## config.mk

```make
export PLATFORM = ihp-sg13g2
export DESIGN_NAME = wb_ifetch_flat
export DESIGN_NICKNAME = d
export VERILOG_FILES = /design/src/rtl/soc_fetch_pkg.sv /design/src/rtl/wb_ifetch_if.sv /design/src/rtl/ifetch_fifo.sv /design/src/rtl/wb_ifetch.sv /design/src/flat_wrapper.sv
export SDC_FILE = /design/constraint.sdc
export NUM_CORES = 1
export LEC_CHECK = 0
export BUFFER_PORTS_ARGS = -buffer_cell sg13g2_buf_1
export CAP_MARGIN = 10
export CORE_UTILIZATION = 35
export CTS_CLUSTER_SIZE = 5
export DETAILED_ROUTE_END_ITERATION = 10
export GPL_TIMING_DRIVEN = 0
export HOLD_SLACK_MARGIN = 0.02
export SYNTH_ARGS = -nofsm -noshare
export SYNTH_HDL_FRONTEND = slang
export SYNTH_SLANG_ARGS = --single-unit
```

## constraint.sdc

```tcl
create_clock -name clk_i -period 2.1 [get_ports clk_i]
set_clock_uncertainty 0.2 [all_clocks]
set_input_delay 0 -clock clk_i [delete_from_list [all_inputs] [get_ports clk_i]]
set_output_delay 0 -clock clk_i [all_outputs]
set_load 0.02 [all_outputs]
```

## src/rtl/soc_fetch_pkg.sv

```systemverilog
// rtl/soc_fetch_pkg.sv - shared types and constants for the instruction fetch unit
package soc_fetch_pkg;

  typedef enum logic [1:0] {
    S_IDLE  = 2'd0,
    S_REQ   = 2'd1,
    S_ABORT = 2'd2,
    S_FAULT = 2'd3
  } fetch_state_e;

  localparam logic [3:0] WB_SEL_ALL = 4'hF;

  typedef struct packed {
    logic [31:0] inst;
    logic [31:0] pc;
  } fetch_entry_t;

endpackage

```

## src/rtl/wb_ifetch_if.sv

```systemverilog
// rtl/wb_ifetch_if.sv - Wishbone classic read bus between fetch unit and instruction memory
interface wb_ifetch_if;
  logic        cyc_o;
  logic        stb_o;
  logic [29:0] adr_o;
  logic        we_o;
  logic [3:0]  sel_o;
  logic [31:0] dat_i;
  logic        ack_i;
  logic        err_i;

  modport master (
    output cyc_o, stb_o, adr_o, we_o, sel_o,
    input  dat_i, ack_i, err_i
  );

  modport slave (
    input  cyc_o, stb_o, adr_o, we_o, sel_o,
    output dat_i, ack_i, err_i
  );
endinterface

```

## src/rtl/ifetch_fifo.sv

```systemverilog
// rtl/ifetch_fifo.sv - instruction/PC buffer between the bus side and the consumer
module ifetch_fifo
  import soc_fetch_pkg::*;
#(
  parameter int DEPTH = 2
) (
  input  logic                     clk_i,
  input  logic                     rst_ni,
  input  logic                     push,
  input  fetch_entry_t             din,
  input  logic                     pop,
  input  logic                     flush,
  output fetch_entry_t             dout,
  output logic                     full,
  output logic                     empty,
  output logic [$clog2(DEPTH):0]   count
);
  localparam int PTR_W = $clog2(DEPTH);
  localparam int CNT_W = PTR_W + 1;

  fetch_entry_t     mem [DEPTH];
  logic [PTR_W-1:0] wr_ptr;
  logic [PTR_W-1:0] rd_ptr;
  logic             do_push;
  logic             do_pop;

  assign empty   = (count == '0);
  assign full    = (count == CNT_W'(DEPTH));
  assign do_pop  = pop && !empty;
  // A full buffer still accepts a word when the head leaves on the same edge.
  assign do_push = push && (!full || do_pop);
  // Head reads as zero when empty so reset and flush present a clean output.
  assign dout    = empty ? '0 : mem[rd_ptr];

  // Entry storage, written at the tail
  always_ff @(posedge clk_i) begin
    if (do_push && !flush) begin
      mem[wr_ptr] <= din;
    end
  end

  // Pointers wrap naturally since DEPTH is a power of two
  always_ff @(posedge clk_i or negedge rst_ni) begin
    if (!rst_ni) begin
      wr_ptr <= '0;
      rd_ptr <= '0;
      count  <= '0;
    end else if (flush) begin
      wr_ptr <= '0;
      rd_ptr <= '0;
      count  <= '0;
    end else begin
      if (do_push) wr_ptr <= wr_ptr + PTR_W'(1);
      if (do_pop)  rd_ptr <= rd_ptr + PTR_W'(1);
      count <= count + CNT_W'(do_push) - CNT_W'(do_pop);
    end
  end
endmodule

```

## src/rtl/wb_ifetch.sv

```systemverilog
// rtl/wb_ifetch.sv - Wishbone instruction prefetcher; WB_IFETCH_TIMEOUT_EN adds a request timeout
module wb_ifetch
  import soc_fetch_pkg::*;
#(
  parameter logic [31:0] RESET_PC    = 32'h0000_0000,
  parameter int          FIFO_DEPTH  = 2,
  parameter int          TIMEOUT_CYC = 16
) (
  input  logic         clk_i,
  input  logic         rst_ni,
  wb_ifetch_if.master  bus,
  input  logic         redirect_i,
  input  logic [31:0]  redirect_pc_i,
  output logic         inst_valid_o,
  output logic [31:0]  inst_o,
  output logic [31:0]  inst_pc_o,
  input  logic         inst_ready_i,
  output logic         fault_o
);
  localparam int CNT_W = $clog2(FIFO_DEPTH) + 1;

  fetch_state_e     state;
  logic             req;
  logic [29:0]      adr;
  logic             fault;
  logic [CNT_W-1:0] count;
  logic [CNT_W-1:0] free_slots;
  logic             full;
  logic             empty;
  logic             pop;
  logic             ack_push;
  logic             tmo_hit;
  fetch_entry_t     head;
  fetch_entry_t     entry;
  logic             unused_bits;

  assign unused_bits = ^{redirect_pc_i[1:0], full};

  assign pop        = !empty && inst_ready_i;
  // Slots are counted after the head leaves this cycle.
  assign free_slots = CNT_W'(FIFO_DEPTH) - count + CNT_W'(pop);
  // A redirect in the ack cycle discards the word; errors never push.
  assign ack_push   = (state == S_REQ) && bus.ack_i && !bus.err_i && !redirect_i;
  assign entry      = '{inst: bus.dat_i, pc: {adr, 2'b00}};

  ifetch_fifo #(.DEPTH(FIFO_DEPTH)) u_fifo (
    .clk_i  (clk_i),
    .rst_ni (rst_ni),
    .push   (ack_push),
    .din    (entry),
    .pop    (pop),
    .flush  (redirect_i),
    .dout   (head),
    .full   (full),
    .empty  (empty),
    .count  (count)
  );

`ifdef WB_IFETCH_TIMEOUT_EN
  localparam int TMO_W = $clog2(TIMEOUT_CYC + 1);
  logic [TMO_W-1:0] tmo_cnt;

  assign tmo_hit = (state == S_REQ) && (tmo_cnt == TMO_W'(TIMEOUT_CYC - 1));

  // Cycles waited in REQ since entry or the most recent ack
  always_ff @(posedge clk_i or negedge rst_ni) begin
    if (!rst_ni) begin
      tmo_cnt <= '0;
    end else if (state != S_REQ || bus.ack_i || redirect_i) begin
      tmo_cnt <= '0;
    end else if (!tmo_hit) begin
      tmo_cnt <= tmo_cnt + TMO_W'(1);
    end
  end
`else
  localparam int unused_timeout_cyc = TIMEOUT_CYC;
  assign tmo_hit = 1'b0;
`endif

  // Fetch sequencer: issues requests, advances the fetch address, holds the sticky fault
  always_ff @(posedge clk_i or negedge rst_ni) begin
    if (!rst_ni) begin
      state <= S_IDLE;
      req   <= 1'b0;
      adr   <= RESET_PC[31:2];
      fault <= 1'b0;
    end else if (redirect_i) begin
      state <= S_ABORT;
      req   <= 1'b0;
      adr   <= redirect_pc_i[31:2];
      fault <= 1'b0;
    end else begin
      case (state)
        S_IDLE: begin
          if (free_slots != '0) begin
            state <= S_REQ;
            req   <= 1'b1;
          end
        end
        S_REQ: begin
          if (bus.err_i) begin
            state <= S_FAULT;
            req   <= 1'b0;
            fault <= 1'b1;
          end else if (bus.ack_i) begin
            adr <= adr + 30'd1;
            if (free_slots <= CNT_W'(1)) begin
              state <= S_IDLE;
              req   <= 1'b0;
            end
          end else if (tmo_hit) begin
            state <= S_FAULT;
            req   <= 1'b0;
            fault <= 1'b1;
          end
        end
        S_ABORT: begin
          state <= S_REQ;
          req   <= 1'b1;
        end
        S_FAULT: begin
          state <= S_FAULT;
        end
        default: begin
          state <= S_IDLE;
          req   <= 1'b0;
        end
      endcase
    end
  end

  assign bus.cyc_o = req;
  assign bus.stb_o = req;
  assign bus.adr_o = adr;
  assign bus.we_o  = 1'b0;
  assign bus.sel_o = WB_SEL_ALL;

  assign inst_valid_o = !empty;
  assign inst_o       = head.inst;
  assign inst_pc_o    = head.pc;
  assign fault_o      = fault;
endmodule

```

## src/flat_wrapper.sv

```systemverilog
// flat-port wrapper written by rule: the top's interface ports become plain ports
module wb_ifetch_flat import soc_fetch_pkg::*;
#(
  parameter logic [31:0] RESET_PC    = 32'h0000_0000,
  parameter int          FIFO_DEPTH  = 2,
  parameter int          TIMEOUT_CYC = 16
)
  (clk_i, rst_ni, redirect_i, redirect_pc_i, inst_valid_o, inst_o, inst_pc_o, inst_ready_i, fault_o, bus_cyc_o, bus_stb_o, bus_adr_o, bus_we_o, bus_sel_o, bus_dat_i, bus_ack_i, bus_err_i);
  wb_ifetch_if bus_i ();
  input  logic clk_i;
  input  logic rst_ni;
  input  logic redirect_i;
  input  logic [31:0] redirect_pc_i;
  output logic inst_valid_o;
  output logic [31:0] inst_o;
  output logic [31:0] inst_pc_o;
  input  logic inst_ready_i;
  output logic fault_o;
  output wire logic [$bits(bus_i.cyc_o)-1:0] bus_cyc_o;
  output wire logic [$bits(bus_i.stb_o)-1:0] bus_stb_o;
  output wire logic [$bits(bus_i.adr_o)-1:0] bus_adr_o;
  output wire logic [$bits(bus_i.we_o)-1:0] bus_we_o;
  output wire logic [$bits(bus_i.sel_o)-1:0] bus_sel_o;
  input wire logic [$bits(bus_i.dat_i)-1:0] bus_dat_i;
  input wire logic [$bits(bus_i.ack_i)-1:0] bus_ack_i;
  input wire logic [$bits(bus_i.err_i)-1:0] bus_err_i;
  assign bus_cyc_o = bus_i.cyc_o;
  assign bus_stb_o = bus_i.stb_o;
  assign bus_adr_o = bus_i.adr_o;
  assign bus_we_o = bus_i.we_o;
  assign bus_sel_o = bus_i.sel_o;
  assign bus_i.dat_i = bus_dat_i;
  assign bus_i.ack_i = bus_ack_i;
  assign bus_i.err_i = bus_err_i;
  wb_ifetch #(.RESET_PC(RESET_PC), .FIFO_DEPTH(FIFO_DEPTH), .TIMEOUT_CYC(TIMEOUT_CYC)) u_core (.clk_i(clk_i), .rst_ni(rst_ni), .bus(bus_i), .redirect_i(redirect_i), .redirect_pc_i(redirect_pc_i), .inst_valid_o(inst_valid_o), .inst_o(inst_o), .inst_pc_o(inst_pc_o), .inst_ready_i(inst_ready_i), .fault_o(fault_o));
endmodule
```

-- After elaboration in Yosys (flattened, before gate mapping)
Memory sizes are Yosys's and may differ from the RTL's.
Index checks and enable logic that the tools add are counted.
- register bits: 38
- memory bits (writable): 124
- bits of input ports: 70
- output and inout port bits: 103
- memories: 1
- add/sub/neg operators: 7
- $lt $le $gt $ge: 1
- equality and inequality tests: 8
- multiplexer cells: 27
- reduce and logical (&&, ||, !) cells: 25
- memories (name ; words ; width ; read ports ; clocked after Yosys merged registers in ; wr ports ; line ; RTL):
    u_core.u_fifo.mem ; 2 ; 62 ; 1 ; 0 ; 1 ; ifetch_fifo.sv:21 ; fetch_entry_t mem [DEPTH];
- operators by type and width (kind ; number):
    two-way mux 30 bit ; 4
    two-way mux 64 bit ; 1
    adder 30 x 1 -> 30 bit (second input constant) ; 1
    two-way mux 1 bit ; 14
    two-way mux 2 bit ; 6
    nonzero test 2 bit ; 6
    != test 4 bit (second input constant) ; 2
    one-hot mux 2 bit (4 select lines) ; 1
    logical AND 1 bit ; 7
    == test 2 bit (second input constant) ; 3
    AND reduction 3 bit ; 2
    adder 2 x 1 -> 2 bit ; 2
    logical NOT 1 bit ; 4
    logical NOT 2 bit ; 2
    AND reduction 4 bit ; 1
    nonzero test 4 bit ; 1
    != test 3 x 2 -> 1 bit (second input constant) ; 1
    one-hot mux 1 bit (3 select lines) ; 1
    adder 1 bit (second input constant) ; 2
    == test 2 x 1 -> 1 bit (second input constant) ; 1
    <= comparator 2 x 1 -> 1 bit (second input constant) ; 1
    != test 2 bit (second input constant) ; 1
    AND reduction 2 bit ; 1
    subtractor 2 x 1 -> 2 bit ; 1
    2 further kinds ; 2

-- Depth between registers and ports, before layout
Gate-level depths: netlist (run 1).
- word-level depth: 10
- mapped depth: 8
- depth with buffers taken out: 5

-- By module
From an unflattened synthesis (run 1), not the netlist that was laid out.
- cells, all modules: 756
- area, all modules: 14903.4 um^2
- by module, submodules not included (module ; times used ; cells each ; area an instance (um^2) ; sequential area each (um^2)):
    ifetch_fifo ; 1 ; 516 ; 11287.4 ; 6466.5
    wb_ifetch ; 1 ; 240 ; 3616.1 ; 1665.6

-- Least setup slack after synthesis (run 1)
OpenSTA, ideal clock, no wires.
- path type: register to register
- start: register u_core.adr[6] (netlist: u_core.bus.adr_o[6])
- end: register u_core.adr[29] (netlist: u_core.bus.adr_o[29])
- arrival: 1.273 ns
- data required time: 1.780 ns
- slack: 0.507 ns
- cell stages (with the launch flop): 8
- buffers on the path: 2
- clock period less this slack: 1.593 ns
- path through: dfrbpq_1 buf_8 nand4_1 nor4_2 buf_8 nand4_1 or4_1 nand3_1
- longest elaborated chain between the ends: 5
- ends and longest elaborated chain (item ; line ; RTL):
    start: declaration ; wb_ifetch.sv:24 ; logic [29:0] adr;
    start signal: assignment ; wb_ifetch.sv:85 ; adr <= RESET_PC[31:2];
    start signal: assignment ; wb_ifetch.sv:90 ; adr <= redirect_pc_i[31:2];
    start signal: assignment ; wb_ifetch.sv:106 ; adr <= adr + 30'd1;
    adder 30 x 1 -> 30 bit ; wb_ifetch.sv:106 ;
    two-way mux 30 bit ; wb_ifetch.sv:105 ; end else if (bus.ack_i) begin
    two-way mux 30 bit ; wb_ifetch.sv:101 ; if (bus.err_i) begin
    two-way mux 30 bit ; wb_ifetch.sv:93 ; case (state)
    two-way mux 30 bit ; wb_ifetch.sv:87 ; end else if (redirect_i) begin
Every way passes these cells. The select of a mux whose other input is x is not followed.
A chain may end at the register's enable or synchronous reset.

-- Worst setup path after layout (run 1)
- start: register u_core.adr[1] (netlist: u_core.bus.adr_o[1])
- end: register u_core.adr[13] (netlist: u_core.bus.adr_o[13])
The elaborated chain is that of the path after synthesis.

==> results.json, run 1 <==
{
  "drt-total-wl_um": 34900,
  "cp.required_ps": 2150,
  "drive_gt1_share_pct": 7.28,
  "synth_area_um2": 14500,
  "clock_sinks": 162,
  "die_w_um": 239,
  "grt_pass1_wl_um": 52600,
  "nets": 1348,
  "wl_metal2_um": 19000,
  "whs_ps": 48.6,
  "drcViolationCount": 0,
  "via_per_inst": 5.21,
  "synth.distinct_cells": 33,
  "dr.pass1.iters": 4,
  "cp-start-kind": "register",
  "clockRootBuffer": "buf_8",
  "track_usage_pct": 8.11,
  "tightest_slew_ps": 307,
  "rsz0062_at_grt": "false",
  "synthTopCellsByArea": "dfrbpq_1 (55%), mux2_1 (16%), nand2_1 (4.9%), nand2b_1 (4.1%), a21oi_1 (4.1%)",
  "ant_nets": 0,
  "synth-seq-cells": 162,
  "place_congestion": 0.530,
  "vias": 6663,
  "nWellTaps": 0,
  "clk_pin_slew_worst_paths_ps": 30,
  "violations": "fanout limit",
  "min_path_type": "in2reg",
  "numCtsBuffers": 49,
  "rows": 53,
  "period_share_pct": 94.8,
  "numPortBuffers": 161,
  "avgSynthCellArea_um2": 19.6,
  "max-vdd-ir-drop_mv": 9.90,
  "grt-ovfl-total": 0,
  "layout_min_cycle_time_ps": 1990,
  "diodes": 0,
  "stdcell_count": 1278,
  "grt_pass1_vias": 7152,
  "dr_wl_metal4_um": 424,
  "cts_tree": "done",
  "fp.dieH_um": 239,
  "coreArea_um2": 40700,
  "synth_top_area_share_pct": 54.8,
  "ff_latch_area_um2": 7940,
  "drv_cap": 0,
  "cts.path.max_buffers": 3,
  "power.density_nw_per_um2": 421,
  "drt-wirelength-per-cell_um": 27.3,
  "multiInputGateArea_um2": 5760,
  "seq_area_frac_synth_pct": 54.8,
  "slew_violations": 0,
  "hpwl_um": 25600,
  "power_leakage_nw": 1390,
  "placedCellCount": 1077,
  "grt_antenna_before_repair": 0,
  "worstSetupPathType": "reg2reg",
  "fin_setup_tns_ps": 0,
  "fillCellCount": 2234,
  "dieArea_um2": 56900,
  "initial_utilization_pct": 35.6,
  "fmax_ghz": 0.503,
  "clk_latency_ps": 370,
  "yosysWarnings": 1,
  "ios": 173,
  "cp_max_fo": 6,
  "final_core_utilization_pct": 51.5,
  "status": "complete, but fails checks",
  "drv_fanout": 1,
  "setup_ws_ps": 110,
  "grt_start_max_net_pins": 17,
  "routed-wl-metal3_um": 15500,
  "finalHoldViolations": 0,
  "r2r_cells": 9,
  "area_growth_syn_to_layout_pct": 44.5,
  "synth_cells": 738,
  "setup_violations": 0,
  "maxSlewHeadroom_pct": 87.8,
  "place_ws_ps": 93.3,
  "yosys.area.top_type": "dfrbpq_1",
  "hold_depth": 4,
  "drtIter0Drc": 261,
  "cts_max_level": 5,
  "arrival_ps": 2040,
  "end_kind": "register"
}
sequential cells by signal, summed over array words and instances, names as in the netlist:
| register | flops |
|---|---|
| u_core.u_fifo.count | 2 |
| u_core.bus.cyc_o | 1 |
| u_core.u_fifo.mem | 124 |
| u_core.fault_o | 1 |
| u_core.u_fifo.wr_ptr | 1 |
| u_core.state | 2 |
| u_core.u_fifo.rd_ptr | 1 |
| u_core.bus.adr_o | 30 |
logic make-up (layout without fill, tap and decap cells):
family,after synthesis,in the layout,synth area share [%]
AOI/OAI and AO/OA,95,95,5.96
xor gates and xnor gates,34,34,3.40
buffers and inverters,77,488,5.38
DFF,162,162,54.8
muxes,128,128,16.0
other,2,131,0.100
and+or+nand+nor,240,240,14.4
cell type report:
type	count	area share, %
flip-flops and latches	162	37.9
multi-input cells	497	27.5
repair buffers	361	19.1
clock buffers	49	7.18
tie cells	131	4.54
plain buffers	70	3.57
inverters	6	0.156
clock inverters	2	0.0520
layer usage:
| layer | track usage, % | vias up | part of all wire [%] |
|---|---|---|---|
| Metal5 | 0 | - | 0 |
| Metal4 | 0 | 0 | 1.2 |
| Metal3 | 12.9 | 75 | 44 |
| Metal2 | 20.3 | 3013 | 54 |
| Metal1 | - | 3575 | - |
worst max-delay path: stages, from the launching register on:
cell and delay (ps):
dfrbpq_1 230, buf_2 140, and4_1 190, and3_1 140, buf_4 110, buf_2 110
nand4_1 150, xor2_1 140, o21ai_1 90, dlygate4sd3_1 380
power by group:
part	switching (mW)	total, mW	internal (mW)
clock	1.06	3.32	2.26
combinational	0.320	0.766	0.446
sequential	0.136	4.74	4.61
stage by stage:
step | total power [mW] | instance area [µm²]
2_1_floorplan | 5.15 | 15400
3_3_place_gp | 5.34 | 16600
3_5_place_dp | 5.36 | 17000
4_1_cts | 8.86 | 20900
5_1_grt | 9.12 | 20900
6_report | 8.83 | 20900
cell usage after synthesis:
cell type	number
a21oi_1	65
o21ai_1	29
nand2_2	1
tielo	1
mux2_2	2
buf_4	4
nor4_2	1
or4_1	1
or2_1	1
buf_8	11
nor2_1	12
nand3_1	11
nand2_1	98
xor2_1	19
nand2b_1	66
nor2b_1	3
nor2b_2	1
and4_1	3
nor3_1	10
buf_1	43
tiehi	1
and2_1	6
mux2_1	126
nand3b_1	1
a22oi_1	1
or4_2	1
buf_2	13
dfrbpq_1	162
nand4_1	15
xnor2_1	15
nor4_1	4
and3_1	5
inv_1	6
cell usage in the layout (no fill, tap or decap):
cell type / n
nor2b_1: 3
tiehi: 128
nor4_2: 1
nor4_1: 4
buf_8: 44
inv_1: 8
nand2_1: 98
nand2_2: 1
dfrbpq_2: 1
nand4_1: 15
mux2_2: 2
nand3_1: 11
buf_16: 16
nor3_1: 10
or4_1: 1
nor2_1: 12
and2_1: 6
o21ai_1: 29
xnor2_1: 15
tielo: 3
dfrbpq_1: 161
nand3b_1: 1
a21oi_1: 65
nor2b_2: 1
a22oi_1: 1
xor2_1: 19
and4_1: 3
dlygate4sd3_1: 150
buf_2: 20
buf_1: 244
or4_2: 1
nand2b_1: 66
and3_1: 5
mux2_1: 126
buf_4: 6
or2_1: 1
path summary, 6_finish.rpt:
| check | start | slack (ps) | to |
|---|---|---|---|
| max | u_core.bus.adr_o[1]$_DFFE_PN0P_ | 110 | u_core.bus.adr_o[13]$_DFFE_PN0P_ |
| min | redirect_pc_i[31] | 50 | u_core.bus.adr_o[29]$_DFFE_PN0P_ |
| max reg2reg | u_core.bus.adr_o[1]$_DFFE_PN0P_ | 110 | u_core.bus.adr_o[13]$_DFFE_PN0P_ |
| min reg2reg | u_core.fault_o$_DFFE_PN0P_ | 110 | u_core.fault_o$_DFFE_PN0P_ |
| max in group asynchronous | rst_ni | 1030 | u_core.bus.adr_o[3]$_DFFE_PN0P_ |
| min in group asynchronous | rst_ni | 190 | u_core.bus.adr_o[29]$_DFFE_PN0P_ |
timing repair:
action	in CTS	in global routing
gates resized for setup	0	10
endpoints found under the setup margin	13	56
pin swaps	0	2
setup buffers	0	1
endpoints found under the hold margin	111	0
hold buffers	150	0
Note: power is estimated with default switching activity, not from simulation.
==> inputs of run 2 (changes only) <==
==> constraint.sdc (replaced) <==
create_clock -name clk_i -period 2.1 [get_ports clk_i]
set_clock_uncertainty 0.2 [all_clocks]
set_input_delay 0.42 -clock clk_i [delete_from_list [all_inputs] [get_ports clk_i]]
set_output_delay 0.42 -clock clk_i [all_outputs]
set_load 0.02 [all_outputs]
==> run 2 against run 1 <==
Net effect:
- the run still ends with fanout limit unresolved
- largest cell class unchanged
- hold slack got worse by 15 ps
- register-to-register slack improved by 40 ps
- wire length fell by 3.9%
- count of clock-buffer cells in the layout did not move
- power fell by 1.6%
- design area fell by 8.5%
- critical path type is now reg2out
==> results.json, run 2 (synthesis gave the netlist of run 1 again) <==
{
  "status": "complete, but fails checks",
  "violations": "fanout limit",
  "path_buf_inv": 5,
  "dr.pass1.iters": 4,
  "die_w_um": 239,
  "fmax_ghz": 0.508,
  "place_ws_ps": -171,
  "drtIter0Drc": 246,
  "final_core_utilization_pct": 47.1,
  "maxSlewHeadroom_pct": 88.4,
  "place_area_um2": 17000,
  "worstSetupPathType": "reg2out",
  "max-vdd-ir-drop_mv": 9.53,
  "place_congestion": 0.530,
  "clk_latency_ps": 370,
  "rows": 53,
  "final_common_cell": "buf_1",
  "vias": 6211,
  "tightest_slew_ps": 290,
  "area_growth_syn_to_layout_pct": 32.2,
  "fin_setup_tns_ps": 0,
  "cp_max_fo": 8,
  "power_leakage_nw": 1460,
  "grt_pass1_wl_um": 49800,
  "stdcell_count": 1163,
  "arrival_ps": 1350,
  "setup_ws_ps": 133,
  "p_total_mw": 8.69,
  "power.density_nw_per_um2": 453,
  "track_usage_pct": 7.79,
  "largest_reg_flops": 124,
  "numPortBuffers": 161,
  "coreArea_um2": 40700,
  "cpMostUsedCell": "buf_2",
  "grt_antenna_before_repair": 0,
  "drcViolationCount": 0,
  "drv_cap": 0,
  "drt-total-wl_um": 33500,
  "setup_violations": 0,
  "crit_family": "buffers and inverters",
  "drt-wirelength-per-cell_um": 28.8,
  "drive_gt1_share_pct": 10.5,
  "nWellTaps": 0,
  "ant_nets": 0,
  "layout_min_cycle_time_ps": 1970,
  "layout_common_cells": "buf_1 (220), dfrbpq_1 (160), tiehi (128)",
  "grt.busiest_layer": "Metal2",
  "largest-register": "u_core.u_fifo.mem",
  "cts.path.max_buffers": 3,
  "fillCellCount": 2376,
  "metal4_usage_pct": 0,
  "period_share_pct": 93.7,
  "use_metal2_pct": 19.0,
  "clock_sinks": 162,
  "fp.dieH_um": 239,
  "rsz0062_at_grt": "false",
  "via_per_inst": 5.34,
  "grt_pass1_vias": 6683,
  "end_kind": "output port",
  "initial_utilization_pct": 35.6,
  "grt_util_metal3_pct": 12.8,
  "ios": 173,
  "nets": 1233,
  "cp-start-kind": "register",
  "slowest_delay_ps": 220,
  "min_path_type": "in2reg",
  "path_cells": "buf_2, buf_8, buf_1, buf_2, nand2_1, a21oi_1, buf_2",
  "cts_tree": "done",
  "grt_start_max_net_pins": 17,
  "diodes": 0,
  "whs_ps": 34.0,
  "slew_violations": 0,
  "hpwl_um": 25600,
  "grt-ovfl-total": 0,
  "clockRootBuffer": "buf_8",
  "numCtsBuffers": 49,
  "cp_slowest_cell": "dfrbpq_2",
  "placedCellCount": 1077,
  "drv_fanout": 1,
  "cts_max_level": 5,
  "clk_pin_slew_worst_paths_ps": 20,
  "finalHoldViolations": 0,
  "dieArea_um2": 56900,
  "cp.required_ps": 1480,
  "fin_area_um2": 19200
}
## run 2: area by class of cell
type | count | area (µm²) | area share [%]
Multi-Input combinational cell | 497 | 5770 | 30.1
Clock buffer | 49 | 1500 | 7.85
Sequential cell | 162 | 7940 | 41.4
Inverter | 6 | 32.7 | 0.170
Timing Repair Buffer | 247 | 2220 | 11.6
Tie cell | 131 | 951 | 4.96
Clock inverter | 2 | 10.9 | 0.0568
Buffer | 69 | 740 | 3.86
## run 2: routing by layer
layer   share of wire [%]  wire [µm]
Metal4                1.4        469
Metal3                 46      15400
Metal2                 53      17700
Metal5                  0          0
## run 2: worst paths after layout
| kind | startpoint | end | slack [ps] | depth (start not counted) |
|---|---|---|---|---|
| setup / recovery | u_core.u_fifo.rd_ptr$_DFFE_PN0P_ | inst_o[19] | 130 | 7 |
| hold / removal | redirect_pc_i[29] | u_core.bus.adr_o[27]$_DFFE_PN0P_ | 30 | 3 |
| setup reg to reg | u_core.state[0]$_DFFE_PN0P_ | u_core.u_fifo.mem[0][6]$_DFFE_PP_ | 150 | 8 |
| hold reg to reg | u_core.fault_o$_DFFE_PN0P_ | u_core.fault_o$_DFFE_PN0P_ | 80 | 2 |
| max in group asynchronous | rst_ni | u_core.bus.adr_o[3]$_DFFE_PN0P_ | 980 | 3 |
| min in group asynchronous | rst_ni | u_core.bus.adr_o[29]$_DFFE_PN0P_ | 270 | 2 |
## run 2: tightest hold or removal path, delay by kind of cell
kind | cells | cell delay [ps]
simple gates | 1 | 40
compound gates | 1 | 40
buf+inv | 1 | 60
## run 2: power by group
| group | switching (mW) | internal [mW] |
|---|---|---|
| Clock | 1.05 | 2.26 |
| Sequential | 0.135 | 4.61 |
| Combinational | 0.302 | 0.328 |
## run 2: repair_timing
| action | 4_1_cts | 5_1_grt |
|---|---|---|
| setup buffers | 3 | 2 |
| setup endpoints to repair | 62 | 71 |
| pin swaps | 0 | 1 |
| gates resized for setup | 31 | 19 |
| hold buffers | 31 | 1 |
| hold endpoints to repair | 36 | 1 |
==> inputs of run 3 (changes only) <==
BUFFER_PORTS_ARGS = default   (was -buffer_cell sg13g2_buf_1)
DONT_BUFFER_PORTS = 1   (was default)
SKIP_LAST_GASP = 1   (was default)
==> run 3 against run 2 <==
Net effect:
- combinational power down 4.1%
- the flow still finishes with violations (fanout limit)
- design area decreased by 2.1%
- clock power is essentially flat
- wire length is 2.2% higher
- hold slack improved by 35 ps
- via count is 3.5% lower
- utilization is 1.0 points lower
==> results.json, run 3 (synthesis gave the netlist of run 1 again) <==
{
  "largest_reg_flops": 124,
  "nets": 1104,
  "die_w_um": 239,
  "cpMostUsedCell": "nand3_1",
  "power.density_nw_per_um2": 465,
  "placedCellCount": 910,
  "place_ws_ps": -85.3,
  "path_buf_inv": 3,
  "numCtsBuffers": 49,
  "place_congestion": 0.524,
  "slew_violations": 0,
  "path_cells": "buf_4, nand3_1, nor4_2, buf_8, buf_1, nand4_1, or4_1, nand3_1",
  "coreArea_um2": 40700,
  "vias": 5993,
  "drive_gt1_share_pct": 15.7,
  "maxSlewHeadroom_pct": 86.0,
  "seqPwrFrac_pct": 54.9,
  "fin_area_um2": 18800,
  "slowest_delay_ps": 280,
  "grt_pass1_vias": 6252,
  "switching_power_mw": 1.53,
  "cts_tree": "done",
  "fmax_ghz": 0.505,
  "cp_max_fo": 8,
  "drtIter0Drc": 323,
  "final_common_cell": "dfrbpq_1",
  "cts_max_level": 5,
  "grt_util_metal3_pct": 12.6,
  "setup_ws_ps": 121,
  "grt_antenna_before_repair": 0,
  "largest-register": "u_core.u_fifo.mem",
  "place_area_um2": 15700,
  "clk_pin_slew_worst_paths_ps": 30,
  "cp_slowest_cell": "dfrbpq_1",
  "via_per_inst": 5.80,
  "diodes": 0,
  "ios": 173,
  "fp.dieH_um": 239,
  "drcViolationCount": 0,
  "dr.pass1.iters": 4,
  "arrival_ps": 2020,
  "stdcell_count": 1034,
  "drv_cap": 0,
  "max-vdd-ir-drop_mv": 4.77,
  "clkPwrFrac_pct": 38.2,
  "period_share_pct": 94.3,
  "combPwrFrac_pct": 6.9,
  "swShare_pct": 17.5,
  "ant_nets": 0,
  "dieArea_um2": 56900,
  "grt-ovfl-total": 0,
  "final_core_utilization_pct": 46.1,
  "rows": 53,
  "finalHoldViolations": 0,
  "fillCellCount": 2313,
  "drt-wirelength-per-cell_um": 33.1,
  "layout_common_cells": "dfrbpq_1 (158), tiehi (128), mux2_1 (126)",
  "use_metal2_pct": 19.4,
  "violations": "fanout limit",
  "crit_family": "simple AND/OR/NAND/NOR gates",
  "grt.busiest_layer": "Metal2",
  "hpwl_um": 25100,
  "clk_latency_ps": 370,
  "p_int_mw": 7.19,
  "grt_pass1_wl_um": 49500,
  "cp-start-kind": "register",
  "power_leakage_nw": 1500,
  "metal4_usage_pct": 0,
  "min_path_type": "in2reg",
  "track_usage_pct": 7.83,
  "clock_sinks": 162,
  "drv_fanout": 1,
  "cts.path.max_buffers": 3,
  "area_growth_syn_to_layout_pct": 29.4,
  "worstSetupPathType": "reg2reg",
  "numPortBuffers": 0,
  "setup_violations": 0,
  "tightest_slew_ps": 350,
  "nWellTaps": 0,
  "drt-total-wl_um": 34200,
  "end_kind": "register",
  "status": "complete, but fails checks",
  "initial_utilization_pct": 35.6,
  "rsz0062_at_grt": "false",
  "layout_min_cycle_time_ps": 1980,
  "clockRootBuffer": "buf_8",
  "cp.required_ps": 2140,
  "grt_start_max_net_pins": 39
}
run 3: cell types whose count changed in the layout (fill, tap and decap cells not counted), sizes merged:
cell | before | now
buf | 333 | 172
dlygate4sd3 | 32 | 64
run 3: what timing repair did:
item | CTS | global route
pin swaps | 0 | 2
hold buffers | 64 | 0
gates resized for setup | 68 | 19
setup buffers | 3 | 2
setup endpoints to repair | 62 | 89
hold endpoints to repair | 135 | 0
run 3: worst paths after layout:
check                                                    from                                  to  slack (ps)  cells past startpoint
max in group asynchronous                              rst_ni     u_core.bus.adr_o[2]$_DFFE_PN0P_         630                      3
min in group asynchronous                              rst_ni    u_core.bus.adr_o[23]$_DFFE_PN0P_         620                      2
setup reg to reg              u_core.bus.adr_o[8]$_DFFE_PN0P_    u_core.bus.adr_o[29]$_DFFE_PN0P_         120                      8
hold reg to reg            u_core.u_fifo.mem[0][58]$_DFFE_PP_  u_core.u_fifo.mem[0][58]$_DFFE_PP_         110                      1
setup / recovery              u_core.bus.adr_o[8]$_DFFE_PN0P_    u_core.bus.adr_o[29]$_DFFE_PN0P_         120                      8
hold / removal                                      bus_err_i        u_core.bus.cyc_o$_DFFE_PN0P_          70                      3
run 3: power groups by stage:
stage | combinational (mW) | sequential [mW] | clock, mW
floorplan | 0.387 | 4.76 | 0
global placement | 0.446 | 4.82 | 0
detailed placement | 0.464 | 4.82 | 0
CTS | 0.593 | 4.79 | 3.36
global route | 0.668 | 4.82 | 3.50
finish | 0.604 | 4.79 | 3.33
run 3: worst reg2reg max path: cells and delay by family, from the launching register on:
kind	cells	stage delay (ps)
simple gates	5	900
flops	1	280
buf+inv	3	480
run 3: cell type report:
cell class | instances | area [µm²] | share of cell area (%)
Buffer | 69 | 738 | 3.94
Timing Repair Buffer | 118 | 1530 | 8.15
Sequential cell | 162 | 7940 | 42.4
Clock buffer | 49 | 1500 | 8.02
Tie cell | 131 | 951 | 5.07
Multi-Input combinational cell | 497 | 6050 | 32.2
Clock inverter | 2 | 10.9 | 0.0580
Inverter | 6 | 32.7 | 0.174
run 3: stage by stage:
stage | setup TNS (ps) | hold WS (ps) | power (mW)
after global routing | 0 | 60.8 | 8.99
after floorplan | 0 | 99.0 | 5.15
final | 0 | 69.1 | 8.72
after global placement | 0 | 108 | 5.26
after detailed placement | -4760 | 110 | 5.29
after CTS | -44.8 | 44.0 | 8.74
run 3: routing by layer:
metal   up-vias  routed length [µm]
Metal1     3095                   -
Metal2     2816               18500
Metal3       82               15300
Metal4        0                 491
Metal5        -                   0
